Note: the PDK is modified. The flow below ran on IHP SG13G2 with a modified .lib file, in which the cells' delays, pin capacitances and power were randomly rescaled. The results are therefore not those of the original IHP SG13G2. The other PDK files (.lef, .gds, wire RC) are unchanged.

[src/rtl/decade_chain_ctrl.sv]
// decade_chain_ctrl: command-driven controller for a chain of BCD decade counters.
// Optional alarm/target compare is built when DECADE_CTRL_ALARM_EN is defined.
module decade_chain_ctrl #(
  parameter int DIGITS   = 4,
  parameter int PRESCALE = 10
) (
  input  logic                clk,
  input  logic                rst_n,
  input  logic                cmd_valid,
  output logic                cmd_ready,
  input  logic [2:0]          cmd_op,
  input  logic [4*DIGITS-1:0] cmd_data,
  output logic [4*DIGITS-1:0] count,
  output logic                running,
  output logic                dir_o,
  output logic                step,
  output logic                sup,
  output logic                inf,
  output logic                err,
  output logic                alarm
);

  localparam int W  = 4 * DIGITS;
  localparam int PW = (PRESCALE > 1) ? $clog2(PRESCALE) : 1;
  localparam logic [PW-1:0] PMAX = PW'(PRESCALE - 1);

  typedef enum logic [1:0] {
    S_IDLE,
    S_RUN,
    S_LOADCHK
  } state_e;

  state_e         state_q, state_d;
  logic [W-1:0]   cnt_q, cnt_d;
  logic [W-1:0]   hold_q, hold_d;
  logic [PW-1:0]  pre_q, pre_d;
  logic           dir_q, dir_d;
  logic           ret_q, ret_d;
  logic           run_q, run_d;
  logic           err_q, err_d;
  logic           step_q, step_d;
  logic           sup_q, sup_d;
  logic           inf_q, inf_d;
`ifdef DECADE_CTRL_ALARM_EN
  logic [W-1:0]   tgt_q, tgt_d;
  logic           alarm_q, alarm_d;
`endif

  logic [W-1:0]   nxt_cnt;
  logic [3:0]     dig;
  logic           cy;
  logic           tick;
  logic           accept;
  logic           op_start, op_stop, op_clear;
  logic           op_load, op_dir, op_alarm;

  function automatic logic bcd_ok(input logic [W-1:0] v);
    logic ok;
    ok = 1'b1;
    for (int i = 0; i < DIGITS; i++)
      if (v[4*i +: 4] > 4'd9) ok = 1'b0;
    return ok;
  endfunction

  assign cmd_ready = (state_q != S_LOADCHK);
  assign accept    = cmd_valid && cmd_ready;
  assign tick      = (state_q == S_RUN) && (pre_q == PMAX);

  assign op_start = (cmd_op == 3'b001);
  assign op_stop  = (cmd_op == 3'b010);
  assign op_clear = (cmd_op == 3'b011);
  assign op_load  = (cmd_op == 3'b100);
  assign op_dir   = (cmd_op == 3'b101);
  assign op_alarm = (cmd_op == 3'b110);

  // Next BCD value one step up or down; cy is the carry/borrow out of the top digit.
  always_comb begin
    nxt_cnt = cnt_q;
    cy      = 1'b1;
    dig     = '0;
    for (int i = 0; i < DIGITS; i++) begin
      dig = cnt_q[4*i +: 4];
      if (cy) begin
        if (!dir_q) begin
          if (dig == 4'd9) begin
            nxt_cnt[4*i +: 4] = 4'd0;
          end else begin
            nxt_cnt[4*i +: 4] = dig + 4'd1;
            cy = 1'b0;
          end
        end else begin
          if (dig == 4'd0) begin
            nxt_cnt[4*i +: 4] = 4'd9;
          end else begin
            nxt_cnt[4*i +: 4] = dig - 4'd1;
            cy = 1'b0;
          end
        end
      end
    end
  end

  // Command handling, prescaler and stepping; an accepted command swallows a tick.
  always_comb begin
    state_d = state_q;
    cnt_d   = cnt_q;
    hold_d  = hold_q;
    pre_d   = pre_q;
    dir_d   = dir_q;
    ret_d   = ret_q;
    err_d   = err_q;
    step_d  = 1'b0;
    sup_d   = 1'b0;
    inf_d   = 1'b0;
`ifdef DECADE_CTRL_ALARM_EN
    tgt_d   = tgt_q;
    alarm_d = 1'b0;
`endif
    if (state_q == S_LOADCHK) begin
      state_d = ret_q ? S_RUN : S_IDLE;
      if (bcd_ok(hold_q)) begin
        cnt_d = hold_q;
        pre_d = '0;
      end else begin
        err_d = 1'b1;
      end
    end else if (accept) begin
      if (state_q == S_RUN)
        pre_d = tick ? '0 : pre_q + 1'b1;
      unique case (1'b1)
        op_start: begin
          state_d = S_RUN;
          pre_d   = '0;
        end
        op_stop: begin
          state_d = S_IDLE;
          pre_d   = '0;
        end
        op_clear: begin
          cnt_d = '0;
          err_d = 1'b0;
          pre_d = '0;
        end
        op_load: begin
          hold_d  = cmd_data;
          ret_d   = (state_q == S_RUN);
          state_d = S_LOADCHK;
        end
        op_dir: dir_d = cmd_data[0];
`ifdef DECADE_CTRL_ALARM_EN
        op_alarm: begin
          if (bcd_ok(cmd_data)) tgt_d = cmd_data;
          else                  err_d = 1'b1;
        end
`endif
        default: ;
      endcase
    end else if (tick) begin
      cnt_d  = nxt_cnt;
      pre_d  = '0;
      step_d = 1'b1;
      sup_d  = cy & ~dir_q;
      inf_d  = cy & dir_q;
`ifdef DECADE_CTRL_ALARM_EN
      if (nxt_cnt == tgt_q) begin
        alarm_d = 1'b1;
        state_d = S_IDLE;
      end
`endif
    end else if (state_q == S_RUN) begin
      pre_d = pre_q + 1'b1;
    end
    run_d = (state_d == S_RUN) ||
            ((state_d == S_LOADCHK) && ret_d);
  end

  // State and registered outputs.
  always_ff @(posedge clk or negedge rst_n) begin
    if (!rst_n) begin
      state_q <= S_IDLE;
      cnt_q   <= '0;
      hold_q  <= '0;
      pre_q   <= '0;
      dir_q   <= 1'b0;
      ret_q   <= 1'b0;
      run_q   <= 1'b0;
      err_q   <= 1'b0;
      step_q  <= 1'b0;
      sup_q   <= 1'b0;
      inf_q   <= 1'b0;
`ifdef DECADE_CTRL_ALARM_EN
      tgt_q   <= '0;
      alarm_q <= 1'b0;
`endif
    end else begin
      state_q <= state_d;
      cnt_q   <= cnt_d;
      hold_q  <= hold_d;
      pre_q   <= pre_d;
      dir_q   <= dir_d;
      ret_q   <= ret_d;
      run_q   <= run_d;
      err_q   <= err_d;
      step_q  <= step_d;
      sup_q   <= sup_d;
      inf_q   <= inf_d;
`ifdef DECADE_CTRL_ALARM_EN
      tgt_q   <= tgt_d;
      alarm_q <= alarm_d;
`endif
    end
  end

  assign count   = cnt_q;
  assign running = run_q;
  assign dir_o   = dir_q;
  assign step    = step_q;
  assign sup     = sup_q;
  assign inf     = inf_q;
  assign err     = err_q;
`ifdef DECADE_CTRL_ALARM_EN
  assign alarm   = alarm_q;
`else
  assign alarm   = 1'b0;
  logic unused_ok;
  assign unused_ok = op_alarm;
`endif

endmodule

[config.mk]
export PLATFORM = ihp-sg13g2
export DESIGN_NAME = decade_chain_ctrl
export DESIGN_NICKNAME = d
export VERILOG_FILES = /design/src/rtl/decade_chain_ctrl.sv
export SDC_FILE = /design/constraint.sdc
export NUM_CORES = 1
export LEC_CHECK = 0
export BUFFER_PORTS_ARGS = -buffer_cell sg13g2_buf_4
export CORE_UTILIZATION = 45
export DETAILED_ROUTE_END_ITERATION = 6
export LIB_FILES = /design/modified/sg13g2_stdcell_typ_1p20V_25C.lib
export PLACE_DENSITY = 0.66
export SLEW_MARGIN = 30
export SYNTH_ARGS = -nofsm -noshare
export SYNTH_HDL_FRONTEND = slang
export SYNTH_SLANG_ARGS = --single-unit
[constraint.sdc]
create_clock -name clk -period 2.35 [get_ports clk]
set_input_delay 0.3525 -clock clk [delete_from_list [all_inputs] [get_ports clk]]
set_output_delay 0.3525 -clock clk [all_outputs]
set_load 0.005 [all_outputs]
[ihp-sg13g2_excerpts/config.mk]
# From ihp-sg13g2/config.mk (excerpt)
# The design's config.mk overrides what is set with ?=.
export DONT_USE_CELLS += \
sg13g2_lgcp_1 \
sg13g2_sighold \
sg13g2_slgcp_1 \
sg13g2_dfrbp_2
export MIN_ROUTING_LAYER    ?= Metal2
export MAX_ROUTING_LAYER    ?= Metal5
[ihp-sg13g2_excerpts/tech.lef]
# From ihp-sg13g2/lef/sg13g2_tech.lef (excerpt)
LAYER Metal2
  TYPE ROUTING ;
  DIRECTION VERTICAL ;
  PITCH 0.48 ;
  WIDTH 0.20 ;
END Metal2
LAYER Metal3
  TYPE ROUTING ;
  DIRECTION HORIZONTAL ;
  PITCH 0.42 ;
  WIDTH 0.20 ;
END Metal3
LAYER Metal4
  TYPE ROUTING ;
  DIRECTION VERTICAL ;
  PITCH 0.48 ;
  WIDTH 0.20 ;
END Metal4
LAYER Metal5
  TYPE ROUTING ;
  DIRECTION HORIZONTAL ;
  PITCH 0.42 ;
  WIDTH 0.20 ;
END Metal5
# From ihp-sg13g2/lef/sg13g2_stdcell.lef (excerpt)
SITE CoreSite
  CLASS CORE ;
  SIZE 0.48 BY 3.78 ;
END CoreSite
[ihp-sg13g2_excerpts/setRC.tcl]
# From ihp-sg13g2/setRC.tcl (excerpt)
# kohm/um and pF/um, for estimates until the routed wires are extracted.
set_layer_rc -layer Metal2 -resistance 2.53519E-03 -capacitance 1.69121E-04
set_layer_rc -layer Metal3 -resistance 1.54329E-03 -capacitance 1.82832E-04
set_layer_rc -layer Metal4 -resistance 6.31424E-04 -capacitance 1.66454E-04
set_layer_rc -layer Metal5 -resistance 6.84051E-04 -capacitance 8.57431E-05
set_wire_rc -signal -resistance 2.07259E-03 -capacitance 1.73072E-04
set_wire_rc -clock -resistance 2.48603E-03 -capacitance 1.44812E-04
[ihp-sg13g2_excerpts/modified/cells.lib]
/* modified .lib: these are not the original PDK's values */
/* Excerpt of the modified library that the flow read. It holds, for a selection of cell families,
   the type with the most instances after synthesis. Some cells of the worst setup path after layout
   are included. Some of that path's arcs have their delay table, with only the index points near
   the path's slews and loads. Where several tables fit an arc's edges, the slowest sets its delay;
   tables that set no delay on this path are left out. The other tables are samples, cut to their
   first index points. Other cells, attributes and tables are omitted. */
/* /design/modified/sg13g2_stdcell_typ_1p20V_25C.lib (modified) */
library (sg13g2_stdcell_typ_1p20V_25C) {
  delay_model : table_lookup;
  capacitive_load_unit (1,pf);
  leakage_power_unit : "1pW";
  time_unit : "1ns";
  voltage_unit : "1V";
  nom_voltage : 1.2;
  power_lut_template (POWER_7x7ds1) {
    variable_1 : input_transition_time;
    variable_2 : total_output_net_capacitance;
  }
  lu_table_template (TIMING_DELAY_7x7ds1) {
    variable_1 : input_net_transition;
    variable_2 : total_output_net_capacitance;
  }
  power_lut_template (passive_POWER_7x1ds1) {
    variable_1 : input_transition_time;
  }
  cell (sg13g2_a221oi_1) {
    area : 14.5152;
    cell_leakage_power : 241.52;
    pin (Y) {
      direction : "output";
      function : "!((A1*A2)+(B1*B2)+C1)";
      timing () {
        related_pin : "B2";
        timing_sense : negative_unate;
        timing_type : combinational;
        when : "(A1 * !A2 * B1 * !C1)";
        cell_rise (TIMING_DELAY_7x7ds1) {
          index_1 ("0.0186, 0.0966, 0.174, 0.3294");
          index_2 ("0.0234, 0.039, 0.0648");
          values ( \
            "0.288486, 0.417504, 0.630544", \
            "0.317335, 0.446665, 0.660265", \
            "0.342481, 0.471968, 0.685283", \
            "0.39103, 0.522894, 0.737015" \
          );
        }
      }
    }
    pin (A1) {
      direction : "input";
      capacitance : 0.00281822;
    }
    pin (A2) {
      direction : "input";
      capacitance : 0.00285235;
    }
    pin (B1) {
      direction : "input";
      capacitance : 0.0027783;
    }
    pin (B2) {
      direction : "input";
      capacitance : 0.00286956;
    }
    pin (C1) {
      direction : "input";
      capacitance : 0.0027131;
    }
  }
  cell (sg13g2_and2_1) {
    area : 9.072;
    cell_leakage_power : 194.03;
    pin (X) {
      direction : "output";
      function : "(A*B)";
      timing () {
        related_pin : "A";
        timing_sense : positive_unate;
        timing_type : combinational;
        cell_rise (TIMING_DELAY_7x7ds1) {
          index_1 ("0.0186, 0.0966, 0.174");
          index_2 ("0.001, 0.0234, 0.039");
          values ( \
            "0.0716013, 0.145889, 0.193088", \
            "0.106366, 0.181705, 0.228822", \
            "0.12918, 0.205411, 0.252772" \
          );
        }
      }
    }
    pin (A) {
      direction : "input";
      capacitance : 0.00249171;
    }
    pin (B) {
      direction : "input";
      capacitance : 0.0024854;
    }
  }
  cell (sg13g2_buf_1) {
    area : 7.2576;
    cell_leakage_power : 174.301;
    pin (X) {
      direction : "output";
      function : "A";
      timing () {
        related_pin : "A";
        timing_sense : positive_unate;
        timing_type : combinational;
        cell_rise (TIMING_DELAY_7x7ds1) {
          index_1 ("0.0186, 0.0966");
          index_2 ("0.001, 0.0234, 0.039");
          values ( \
            "0.0342936, 0.0795673, 0.109635", \
            "0.0572523, 0.102967, 0.133084" \
          );
        }
      }
    }
    pin (A) {
      direction : "input";
      capacitance : 0.00226339;
    }
  }
  cell (sg13g2_dfrbpq_1) {
    area : 48.9888;
    cell_leakage_power : 515.621;
    pin (Q) {
      direction : "output";
      function : "IQ";
      timing () {
        related_pin : "CLK";
        timing_sense : non_unate;
        timing_type : rising_edge;
        cell_rise (TIMING_DELAY_7x7ds1) {
          index_1 ("0.0186, 0.0966");
          index_2 ("0.0234, 0.039");
          values ( \
            "0.263652, 0.315198", \
            "0.309045, 0.360729" \
          );
        }
      }
    }
    pin (CLK) {
      direction : "input";
      capacitance : 0.00293586;
      internal_power () {
        rise_power (passive_POWER_7x1ds1) {
          index_1 ("0.0186, 0.0966, 0.174");
          values ( \
            "0.0165702, 0.0159907, 0.0160303" \
          );
        }
      }
    }
    pin (D) {
      direction : "input";
      capacitance : 0.0015048;
    }
    pin (RESET_B) {
      direction : "input";
      capacitance : 0.00539186;
    }
    ff (IQ,IQN) {
      clear : "RESET_B'";
      clocked_on : "CLK";
      next_state : "D";
    }
  }
  cell (sg13g2_inv_1) {
    area : 5.4432;
    cell_leakage_power : 77.4939;
    pin (Y) {
      direction : "output";
      function : "!(A)";
      timing () {
        related_pin : "A";
        timing_sense : negative_unate;
        timing_type : combinational;
        cell_rise (TIMING_DELAY_7x7ds1) {
          index_1 ("0.0186, 0.0966");
          index_2 ("0.001, 0.0234, 0.039");
          values ( \
            "0.020976, 0.0865948, 0.1307", \
            "0.0406301, 0.129927, 0.175789" \
          );
        }
      }
    }
    pin (A) {
      direction : "input";
      capacitance : 0.00237998;
    }
  }
  cell (sg13g2_mux2_1) {
    area : 18.144;
    cell_leakage_power : 238.949;
    pin (X) {
      direction : "output";
      function : "(!S*A0)+(S*A1)";
      timing () {
        related_pin : "S";
        timing_sense : negative_unate;
        timing_type : combinational;
        when : "(A0 * !A1)";
        cell_fall (TIMING_DELAY_7x7ds1) {
          index_1 ("0.3294, 0.6408");
          index_2 ("0.001, 0.0234");
          values ( \
            "0.279728, 0.362204", \
            "0.335521, 0.418027" \
          );
        }
      }
      internal_power () {
        related_pin : "S";
        rise_power (POWER_7x7ds1) {
          index_1 ("0.0186, 0.0966, 0.174");
          index_2 ("0.001, 0.0234");
          values ( \
            "0.00780602, 0.00813334", \
            "0.00772747, 0.00803819", \
            "0.00770064, 0.00795047" \
          );
        }
      }
    }
    pin (A0) {
      direction : "input";
      capacitance : 0.00275274;
    }
    pin (A1) {
      direction : "input";
      capacitance : 0.00285576;
    }
    pin (S) {
      direction : "input";
      capacitance : 0.00499981;
    }
  }
  cell (sg13g2_nand2_1) {
    area : 7.2576;
    cell_leakage_power : 68.2463;
    pin (Y) {
      direction : "output";
      function : "!(A*B)";
    }
    pin (A) {
      direction : "input";
      capacitance : 0.00288593;
    }
    pin (B) {
      direction : "input";
      capacitance : 0.00297812;
    }
  }
  cell (sg13g2_nand4_1) {
    area : 10.8864;
    pin (Y) {
      direction : "output";
      function : "!(A*B*C*D)";
      timing () {
        related_pin : "A";
        timing_sense : negative_unate;
        timing_type : combinational;
        cell_fall (TIMING_DELAY_7x7ds1) {
          index_1 ("0.0186, 0.0966");
          index_2 ("0.001, 0.0234, 0.039");
          values ( \
            "0.0485709, 0.200778, 0.304908", \
            "0.0707912, 0.229076, 0.333595" \
          );
        }
      }
    }
    pin (A) {
      direction : "input";
      capacitance : 0.00287103;
    }
    pin (B) {
      direction : "input";
      capacitance : 0.00301034;
    }
    pin (C) {
      direction : "input";
      capacitance : 0.00302907;
    }
    pin (D) {
      direction : "input";
      capacitance : 0.00299934;
    }
  }
  cell (sg13g2_nor2b_1) {
    area : 9.072;
    cell_leakage_power : 218.833;
    pin (Y) {
      direction : "output";
      function : "!(A+!B_N)";
    }
    pin (A) {
      direction : "input";
      capacitance : 0.00295271;
    }
    pin (B_N) {
      direction : "input";
      capacitance : 0.00228859;
    }
  }
  cell (sg13g2_nor2b_2) {
    area : 12.7008;
    pin (Y) {
      direction : "output";
      function : "!(A+!B_N)";
      timing () {
        related_pin : "B_N";
        timing_sense : positive_unate;
        timing_type : combinational;
        cell_rise (TIMING_DELAY_7x7ds1) {
          index_1 ("0.174, 0.3294, 0.6408");
          index_2 ("0.001, 0.0468, 0.078");
          values ( \
            "0.154595, 0.303201, 0.401353", \
            "0.194997, 0.345346, 0.44354", \
            "0.250899, 0.406155, 0.504367" \
          );
        }
      }
    }
    pin (A) {
      direction : "input";
      capacitance : 0.00572837;
    }
    pin (B_N) {
      direction : "input";
      capacitance : 0.00270727;
    }
  }
  cell (sg13g2_o21ai_1) {
    area : 9.072;
    cell_leakage_power : 178.562;
    pin (Y) {
      direction : "output";
      function : "!((A1+A2)*B1)";
      timing () {
        related_pin : "A1";
        timing_sense : negative_unate;
        timing_type : combinational;
        cell_rise (TIMING_DELAY_7x7ds1) {
          index_1 ("0.0186, 0.0966, 0.174");
          index_2 ("0.001, 0.0234");
          values ( \
            "0.0507995, 0.169957", \
            "0.0724647, 0.194584", \
            "0.0865518, 0.215661" \
          );
        }
      }
      internal_power () {
        related_pin : "B1";
        rise_power (POWER_7x7ds1) {
          index_1 ("0.0186, 0.0966, 0.174");
          index_2 ("0.001, 0.0234, 0.039");
          values ( \
            "0.00188149, 0.00245205, 0.00244358", \
            "0.0017111, 0.00218983, 0.00223313", \
            "0.00187584, 0.00202912, 0.00218061" \
          );
        }
      }
    }
    pin (A1) {
      direction : "input";
      capacitance : 0.00333783;
    }
    pin (A2) {
      direction : "input";
      capacitance : 0.00330719;
    }
    pin (B1) {
      direction : "input";
      capacitance : 0.00317753;
    }
  }
  cell (sg13g2_or2_1) {
    area : 9.072;
    cell_leakage_power : 191.875;
    pin (X) {
      direction : "output";
      function : "(A+B)";
      timing () {
        related_pin : "A";
        timing_sense : positive_unate;
        timing_type : combinational;
        cell_rise (TIMING_DELAY_7x7ds1) {
          index_1 ("0.0186, 0.0966, 0.174");
          index_2 ("0.001, 0.0234, 0.039");
          values ( \
            "0.0586214, 0.127235, 0.172405", \
            "0.0972716, 0.166429, 0.211655", \
            "0.122197, 0.192259, 0.237441" \
          );
        }
      }
    }
    pin (A) {
      direction : "input";
      capacitance : 0.00224656;
    }
    pin (B) {
      direction : "input";
      capacitance : 0.00209038;
    }
  }
  cell (sg13g2_tielo) {
    area : 7.2576;
    cell_leakage_power : 90.2429;
    pin (L_LO) {
      direction : "output";
      function : "0";
    }
  }
  cell (sg13g2_xnor2_1) {
    area : 14.5152;
    cell_leakage_power : 303.837;
    pin (Y) {
      direction : "output";
      function : "!(A^B)";
      timing () {
        related_pin : "A";
        timing_sense : non_unate;
        timing_type : combinational;
        cell_rise (TIMING_DELAY_7x7ds1) {
          index_1 ("0.0186, 0.0966");
          index_2 ("0.001, 0.0234");
          values ( \
            "0.0473246, 0.162181", \
            "0.0712859, 0.190167" \
          );
        }
      }
    }
    pin (A) {
      direction : "input";
      capacitance : 0.00612775;
    }
    pin (B) {
      direction : "input";
      capacitance : 0.00554626;
    }
  }
}
(results with the modified .lib)
# The excerpt's cells in the synthesized netlist
# synth_cells_by_type
lib_cell	n	total_area_um2
o21ai_1	47	426.4
dfrbpq_1	45	2204.5
nand2_1	31	225.0
mux2_1	29	526.2
buf_1	24	174.2
inv_1	15	81.6
a221oi_1	14	203.2
nor2b_1	12	108.9
nand4_1	7	76.2
or2_1	7	63.5
xnor2_1	4	58.1
and2_1	3	27.2
nor2b_2	2	25.4
tielo	1	7.3
types not in the excerpt (18)	108	1110.0
total	349	5317.6

# Cell delays on the worst setup path of the routed design
# With extracted wires. A load is pins plus wire; the timer also models wire resistance, so a delay can differ from the table's value at that load.
# layout_path_start
kind	reg-to-reg
launch_clk_at_ns	0.1458
# layout_path_arcs
lib_cell	arc	edges	wire_delay_in_ns	in_slew_ns	fanout	output_load_pF	cell_delay_ns	out_arrival_ns
dfrbpq_1	CLK -> Q	rise -> rise	0.0000	0.0291	8	0.0380	0.3176	0.4634
nor2b_2	B_N -> Y	rise -> rise	0.0005	0.1894	3	0.0141	0.2010	0.6650
mux2_1	A0 -> X	rise -> rise	0.0001	0.0971	2	0.0082	0.1692	0.8343
nand4_1	A -> Y	rise -> fall	0.0001	0.0653	2	0.0115	0.1351	0.9694
a221oi_1	B2 -> Y	fall -> rise	0.0002	0.1440	4	0.0239	0.3371	1.3067
mux2_1	S -> X	rise -> fall	0.0002	0.3319	1	0.0036	0.2898	1.5968
# layout_capture
t_arrival_ns	1.5968
t_required_ns	2.3529
slack_ns	0.7560

(results with the modified .lib)
==> flow_metrics.tcl <==
set metrics [dict create \
    via_per_inst 6.43 \
    critPathMaxFanout 8 \
    crit_type "reg2reg" \
    critPathCaptureType "register" \
    switching_share 0.245 \
    crit_chain "nor2b_2, mux2_1, nand4_1, a221oi_1, mux2_1" \
    vias 2661 \
    cts_resized 0 \
    finalSetupTns_ns 0 \
    wl_metal3_um 4840 \
    ys_seq_elements 45 \
    htree_levels 3 \
    postRouteAntennaNets 0 \
    startpoint "dir_o" \
    cp_num_buf_inv 0 \
    p_switching_w 0.000900 \
    antenna_found_initial 0 \
    hp-class "reg2reg" \
    hold_viol_final 0 \
    slew_viol_final 0 \
    post-cts-setup-buffer-count 0 \
    max_cap_viol_count 0 \
    crit_path_top_delay_cell "a221oi_1" \
    fp-row-count 28 \
    die_y_um 144 \
    drc 0 \
    rsz0062_at_grt "no" \
    gr-total-overflow 0 \
    max_slew_margin 0.840 \
    yosysSeqAreaShare 0.415 \
    finalHoldWorstSlack_ns 0.333 \
    clockRootBuffer "buf_4" \
    grt.total_usage 0.0678 \
    antenna_cells 0 \
    io_pins 46 \
    setup_ws_ns 0.756 \
    yosys_warnings 1 \
    cp_top_family "multiplexers" \
    final_nets 435 \
    synth_flop_cell "dfrbpq_1" \
    avgSynthCellArea_um2 15.2 \
    gp_congestion 0.485 \
    worst_ep_required_time_ns 2.35 \
    ir_drop_mv 6.01 \
    tritoncts "built" \
    grt_pass1_wl_um 16200 \
    cpMostUsedCell "mux2_1" \
    fp.dieW_um 144 \
    reg2reg_from "dir_o" \
    post-dp-hpwl_um 7720 \
    drv_fanout 0 \
    seqPwrFrac 0.609 \
    clock_sinks 45 \
    cts_inserted_buffers 9 \
    p_int_w 0.00277 \
    insertion_delay_ns 0.15 \
    wl_per_cell_um 23.8 \
    syn_area_um2 5320 \
    min_period_ns 1.59 \
    final_util 0.537 \
    netlist_instances 349 \
    wl_metal4_um 344 \
    max_freq_ghz 0.627 \
    die_area_um2 20700 \
    drt_iter0_drc 220 \
    taps 0 \
    syn_nets 371 \
    grt_max_degree 9 \
    cp.arrival_ns 1.60 \
    pwr-share-comb 0.308 \
    setup_violations 0 \
    start_util 0.465 \
    fillerInstances 674 \
    start_kind "register" \
    worst-slew-pin-transition_ns 0.401 \
    power.density_nw_per_um2 597 \
    drive_gt1_frac 0.155 \
    core_um2 11400 \
    port_buffers 44 \
    drt-pass1-iter-count 4 \
    hold_start "ret_q" \
    holdPathStages 2 \
    p_leak_nw 539 \
    reg2reg_depth 5 \
    worst-path-stages 5 \
    grt_pass1_vias 2690 \
    clk_pin_slew_worst_paths_ns 0.03 \
    drt_wl_total_um 9840 \
    fin_worst_skew_ns 0.00218 \
    crit_path_max_incr_delay_ns 0.34 \
    outcome "finished clean" \
    area_growth_pct 15.5 \
    cts_hold_buf 0 \
    clockBufferDepth 2 \
    synth_cell_types 32 \
    dp_slack_ns 0.733 \
    p_clk_frac 0.083 \
    fin_crit_sh 0.678 \
    wl_metal2_um 4660 \
]
per-layer routing:
layer / share of wire / global-route usage
Metal5: 0 / 0
Metal3: 0.49 / 0.116
Metal2: 0.47 / 0.159
Metal4: 0.035 / 0
stage by stage:
step / instance area (um2) / std cells / power [W]
after detailed placement: 5990 / 402 / 0.00338
after global routing: 6140 / 414 / 0.00388
after CTS: 6140 / 414 / 0.00368
after floorplan: 5320 / 349 / 0.00300
after global placement: 5990 / 402 / 0.00336
final: 6140 / 414 / 0.00367
cell usage after synthesis, types with 6 or more instances:
cell / n / share of area
nand2_1: 31 / 0.042
nand2b_1: 23 / 0.039
a22oi_1: 11 / 0.022
a21o_1: 9 / 0.021
o21ai_1: 47 / 0.080
buf_1: 24 / 0.033
nor3_1: 9 / 0.015
a21oi_1: 13 / 0.022
dfrbpq_1: 45 / 0.41
nor2b_1: 12 / 0.020
nand3b_1: 6 / 0.014
or2_1: 7 / 0.012
a221oi_1: 14 / 0.038
nand4_1: 7 / 0.014
nand3_1: 9 / 0.015
inv_1: 15 / 0.015
nor2_1: 8 / 0.011
mux2_1: 29 / 0.099
cell families (layout without fill, tap and decap cells):
kind of cell,after synthesis,count (layout),share of synthesized area
AO/OA/AOI/OAI,94,94,0.185
XOR/XNOR,6,6,0.0164
buffers and inverters,45,110,0.0631
flip-flops,45,45,0.415
multiplexers,29,29,0.0990
other,1,1,0.00136
AND/OR/NAND/NOR,129,129,0.221
power by group through the flow:
| stage | clock [W] | sequential (W) | combinational [W] |
|---|---|---|---|
| after global placement | 0 | 0.00225 | 0.00111 |
| after CTS | 0.000313 | 0.00224 | 0.00113 |
| after detailed placement | 0 | 0.00225 | 0.00112 |
| final | 0.000305 | 0.00224 | 0.00113 |
| after floorplan | 0 | 0.00217 | 0.000832 |
| after global routing | 0.000347 | 0.00227 | 0.00126 |
state kept, by name, indices dropped and copies added (netlist names):
register and cells:
ret_q 1, count 16, step 1, inf 1, state_q 2, err 1
sup 1, dir_o 1, pre_q 4, running 1, hold_q 16
path summary, 6_finish.rpt:
| check | to | slack (ns) |
|---|---|---|
| min in group asynchronous | state_q[1] | 0.40 |
| setup reg to reg | count[15] | 0.76 |
| max in group asynchronous | hold_q[5] | 1.44 |
| hold reg to reg | ret_q | 0.33 |
| hold / removal | ret_q | 0.33 |
| setup / recovery | count[15] | 0.76 |
cell type report:
| cell class | instances | area, um2 | area share |
|---|---|---|---|
| Multi-Input combinational cell | 258 | 2770 | 0.451 |
| Clock buffer | 12 | 158 | 0.0257 |
| Tie cell | 1 | 7.26 | 0.00118 |
| Inverter | 17 | 96.2 | 0.0157 |
| Sequential cell | 45 | 2200 | 0.359 |
| Timing Repair Buffer | 81 | 907 | 0.148 |
tightest hold or removal path, delay by kind of cell (launching register included):
family          cells  cell delay, ns
compound gates      1            0.04
flops               1            0.21
buf+inv             1            0.04
placed cells by master, fill, tap and decap left out, types with 3 or more instances in the layout:
cell type   n
dfrbpq_1   45
nand2b_1   23
nand4_1     7
nand3_1     9
nor2_1      8
o21ai_1    47
a21oi_1    13
xnor2_1     4
nand2_1    31
a221oi_1   14
nor4_1      4
nor2_2      3
inv_1      15
buf_1      37
nand3b_1    6
buf_2       3
buf_4      53
and2_1      3
nor2b_1    12
or2_1       7
a22oi_1    11
mux2_1     29
a21o_1      9
nor3_1      9
Note: power is estimated with default switching activity, not from simulation.
